[config.mk]
export PLATFORM = asap7
export DESIGN_NAME = gpio_in_conditioner
export DESIGN_NICKNAME = d
export VERILOG_FILES = /design/src/rtl/gpio_in_conditioner.sv
export SDC_FILE = /design/constraint.sdc
export NUM_CORES = 2
export LEC_CHECK = 0
export BUFFER_PORTS_ARGS = -buffer_cell BUFx4_ASAP7_75t_R
export CORE_ASPECT_RATIO = 0.9
export CORE_MARGIN = 1
export CORE_UTILIZATION = 53
export CORNER = WC
export DETAILED_ROUTE_END_ITERATION = 6
export GPL_ROUTABILITY_DRIVEN = 0
export GPL_TIMING_DRIVEN = 0
export PLACE_DENSITY_LB_ADDON = 0.15
export SLEW_MARGIN = 5
export SYNTH_ARGS = -nofsm -noshare
export SYNTH_HDL_FRONTEND = slang
export SYNTH_SLANG_ARGS = --single-unit
[constraint.sdc]
# times in ps, capacitances in fF
create_clock -name clk -period 980 [get_ports clk]
set_input_delay 98 -clock clk [delete_from_list [all_inputs] [get_ports clk]]
set_output_delay 98 -clock clk [all_outputs]
set_load 5 [all_outputs]
[src/rtl/gpio_in_conditioner.sv]
// gpio_in_conditioner: pad sync, per-bit debounce, edge pulses and irq pending; GPIO_COND_INVERT_EN adds pad_inv polarity input
module gpio_in_conditioner #(
    parameter int WIDTH       = 32,
    parameter int SYNC_STAGES = 2,
    parameter int DEB_CNT_W   = 16
) (
    input  logic                 clk,
    input  logic                 rst,
    input  logic [WIDTH-1:0]     pad_in,
`ifdef GPIO_COND_INVERT_EN
    input  logic [WIDTH-1:0]     pad_inv,
`endif
    input  logic [DEB_CNT_W-1:0] deb_limit,
    input  logic [WIDTH-1:0]     rise_en,
    input  logic [WIDTH-1:0]     fall_en,
    input  logic [WIDTH-1:0]     irq_clr,
    output logic [WIDTH-1:0]     gpio_db,
    output logic [WIDTH-1:0]     rise_pulse,
    output logic [WIDTH-1:0]     fall_pulse,
    output logic [WIDTH-1:0]     irq_pending,
    output logic                 irq
);
    logic [WIDTH-1:0]     pad_c;
    logic [WIDTH-1:0]     sync_q [SYNC_STAGES];
    logic [WIDTH-1:0]     s;
    logic [WIDTH-1:0]     db_d;
    logic [DEB_CNT_W-1:0] cnt [WIDTH];
`ifdef GPIO_COND_INVERT_EN
    assign pad_c = pad_in ^ pad_inv;
`else
    assign pad_c = pad_in;
`endif
    assign s   = sync_q[SYNC_STAGES-1];
    assign irq = |irq_pending;
    always_ff @(posedge clk) begin
        if (rst) begin
            for (int k = 0; k < SYNC_STAGES; k++) sync_q[k] <= '0;
            for (int i = 0; i < WIDTH; i++) cnt[i] <= '0;
            gpio_db     <= '0;
            db_d        <= '0;
            rise_pulse  <= '0;
            fall_pulse  <= '0;
            irq_pending <= '0;
        end else begin
            sync_q[0] <= pad_c;
            for (int k = 1; k < SYNC_STAGES; k++) sync_q[k] <= sync_q[k-1];
            // >= lets a lowered limit take effect mid-count; cnt stops at limit so never wraps
            for (int i = 0; i < WIDTH; i++) begin
                if (s[i] != gpio_db[i]) begin
                    if (cnt[i] >= deb_limit) begin
                        gpio_db[i] <= s[i];
                        cnt[i]     <= '0;
                    end else begin
                        cnt[i] <= cnt[i] + 1'b1;
                    end
                end else begin
                    cnt[i] <= '0;
                end
            end
            db_d        <= gpio_db;
            rise_pulse  <= gpio_db & ~db_d;
            fall_pulse  <= ~gpio_db & db_d;
            irq_pending <= (irq_pending & ~irq_clr) | (rise_pulse & rise_en) | (fall_pulse & fall_en);
        end
    end
endmodule

==> reports/metrics.cfg <==
[drt]
via_per_inst = 8.45
drtIter0Drc = 976
drc_errors = 0
wl_m4_microns = 2090
ant_nets = 0
totalWireLength_microns = 14800
via_count = 40377
wire_per_inst_microns = 3.10
wl_m3_microns = 6500
drt_pre_antenna_iters = 4
drt-m2-wl_microns = 6060

[yosys]
syn_area_sq_um = 562
synth_top_area_share_pct = 38.2
async_flop_share_pct = 0
yosysWarnings = 1
yosysSeqAreaShare_pct = 38.2
ys_top_cells_by_area = DFFHQNx1 38%, AND3x1 5.9%, XOR2x2 5.4%, NAND2x1 5.3%, AND2x2 4.6%
synth_most_common_cell = DFFHQNx1
synth_cell_types = 38
synthCells = 4088
synth_area_per_cell_sq_um = 0.137
yosys_register_bits = 736
ys_top_cells_by_count = 736 x DFFHQNx1, 376 x AND3x1, 338 x NAND2x1
yosys.area.top_type = DFFHQNx1
syn_nets = 4234
yosys_most_used_dff = DFFHQNx1

[clock_network]
clock-sinks = 736
clkLatencyLatePin_ps = 148
clkSlewWorstSetupHoldPaths_ps = 24
cts-root-buf = BUFx8
cts_setup_buffers = 0
numCtsBuffers = 41
cts.htree.levels = 2
cts_resized = 0
cts_hold_buf = 65
clockBufferDepth = 3
cts_tree = done

[finish]
antenna_cells = 0
final_nets = 4609
synthToLayoutAreaGrowth_pct = 10.2
drive_above_1_share_pct = 40.2
fin_cells = 4780
n_fill_cell = 5409
seqCellArea_sq_um = 215
multi_input_area_sq_um = 323
postLayoutCellArea_sq_um = 620

[floorplanning]
core_area_sq_um = 1060
die_area_sq_um = 1190
ios = 275
fp.dieH_microns = 32.9
rows = 114
initial_core_util_pct = 53.3
die_w_microns = 36.3

[critical_path]
cp-end-kind = flop
cp_data_required_time_ps = 1094
crit_top_cell = BUFx3
path_class = in -> reg
cp-start-kind = input port
worstPathCellList = BUFx4, BUFx3, BUFx2, BUFx3, AOI21x1, NAND3x1, AO21x1, AND4x1, BUFx3, AND3x1
crit_fanout = 10
crit_path_top_delay_cell = AND4x1
cp_top_family = buffers and inverters
critical_path_arrival_ps = 751
crit_buf_inv = 5
cp_slowest_stage_delay_ps = 112

[placement]
port_buffers = 267
placed_cell_area_sq_um = 598
dp_cells = 4641
hpwl_microns = 10600

[global_routing]
grt_max_degree = 26
grt_usage_pct = 14.3
grt_pass1_wl_microns = 20800
grt_overflow = 0
grt_pass1_vias = 33743

[pwr]
leakagePower_nw = 8330
power_density_nw_per_um2 = 2170
irDropWorstVdd_mv = 1.32

[sta]
period_share_pct = 65.0
fin_skew_ps = 15.4
final-max-slew-violation-count = 0
rsz0062_at_grt = false
tns_ps = 0
max_freq_mhz = 1570
slew_headroom_pct = 47.4
fin_crit_ps = 637
hold_viol_final = 0
setup_viol = 0
worst_hold_slack_ps = 16.3
tightestPinTransition_ps = 168

[run_status]
outcome = complete, no violations

[hold_path]
hold_path_class = in -> reg

[job]
drv_cap = 0

[through the flow]
stage | worst slack [ps] | utilization (%) | total power [W]
floorplan | 443 | - | 0.000807
global placement | 214 | 56.6 | 0.000845
detailed placement | 214 | 56.6 | 0.000845
CTS | 366 | 58.7 | 0.00135
global route | 338 | 58.7 | 0.00137
finish | 343 | 58.7 | 0.00135
[area by class of cell]
class                           instances  area share [%]
Buffer                                188            2.55
Multi-Input combinational cell       2962            52.1
Timing Repair Buffer                  332            5.16
Clock inverter                         10           0.146
Inverter                              202            1.43
Tap cell                              286            1.35
Clock buffer                           64            2.61
Sequential cell                       736            34.6
[kinds of logic after synthesis]
logic type,Yosys count,synth area share [%]
simple gates,1836,29.7
xor+xnor,340,9.71
compound gates,724,16.6
fa+ha+maj,62,1.45
flops,736,38.2
buf+inv,390,4.39
[final timing paths]
kind,startpoint,end,slack [ps],cells past startpoint
worst max-delay path,deb_limit[8],cnt[1][142],343,10
worst min-delay path,rst,db_d[30],16,3
worst max register to register,cnt[1][129],cnt[1][142],414,7
worst min register to register,sync_q[0][24],sync_q[0][56],67,1
[routing by layer]
layer	vias to the layer above	part of all wire, %	track usage (%)
M7	-	0	0
M6	0	0.034	0
M5	10	1.2	1.49
M4	168	14	4.72
M3	2721	44	26.5
M2	22402	41	37.6
M1	15076	-	-
[power breakdown]
group	switching, W	internal [W]
clock network	0.000247	0.000273
registers	0.00000355	0.000704
logic	0.0000614	0.0000496
total	0.000312	0.00103
[worst register-to-register path, stage delays in order, from the launching register on]
cell and delay, ps:
DFFHQNx1 108, AO222x2 59, OA222x2 47, OR5x1 32, AO21x1 61, AND4x1 115, BUFx3 76, AND3x1 44
[layout by cell type, fill, tap and decap left out, drive strengths merged, types with 4 or more instances in the layout]
cell type,count
NOR3,6
MAJ,62
AND5,29
AND4,66
AO211,4
OR4,66
AO22,85
XOR2,189
OA21,94
AOI21,42
AO221,25
INV,212
OAI22,51
OA222,20
AO222,18
AOI211,46
OA211,37
AND3,376
OA22,102
OR3,185
NAND2,338
NOR2,148
DFFHQN,736
OAI21,136
AND2,298
OR5,73
XNOR2,151
AO21,62
OR2,238
NAND3,13
BUF,584
[state kept, by name, summed over array words and instances, names as in the netlist]
name         count
rise_pulse      32
irq_pending     32
db_d            32
sync_q          64
cnt            512
gpio_db         32
fall_pulse      32
(Power assumes the default switching activity.)
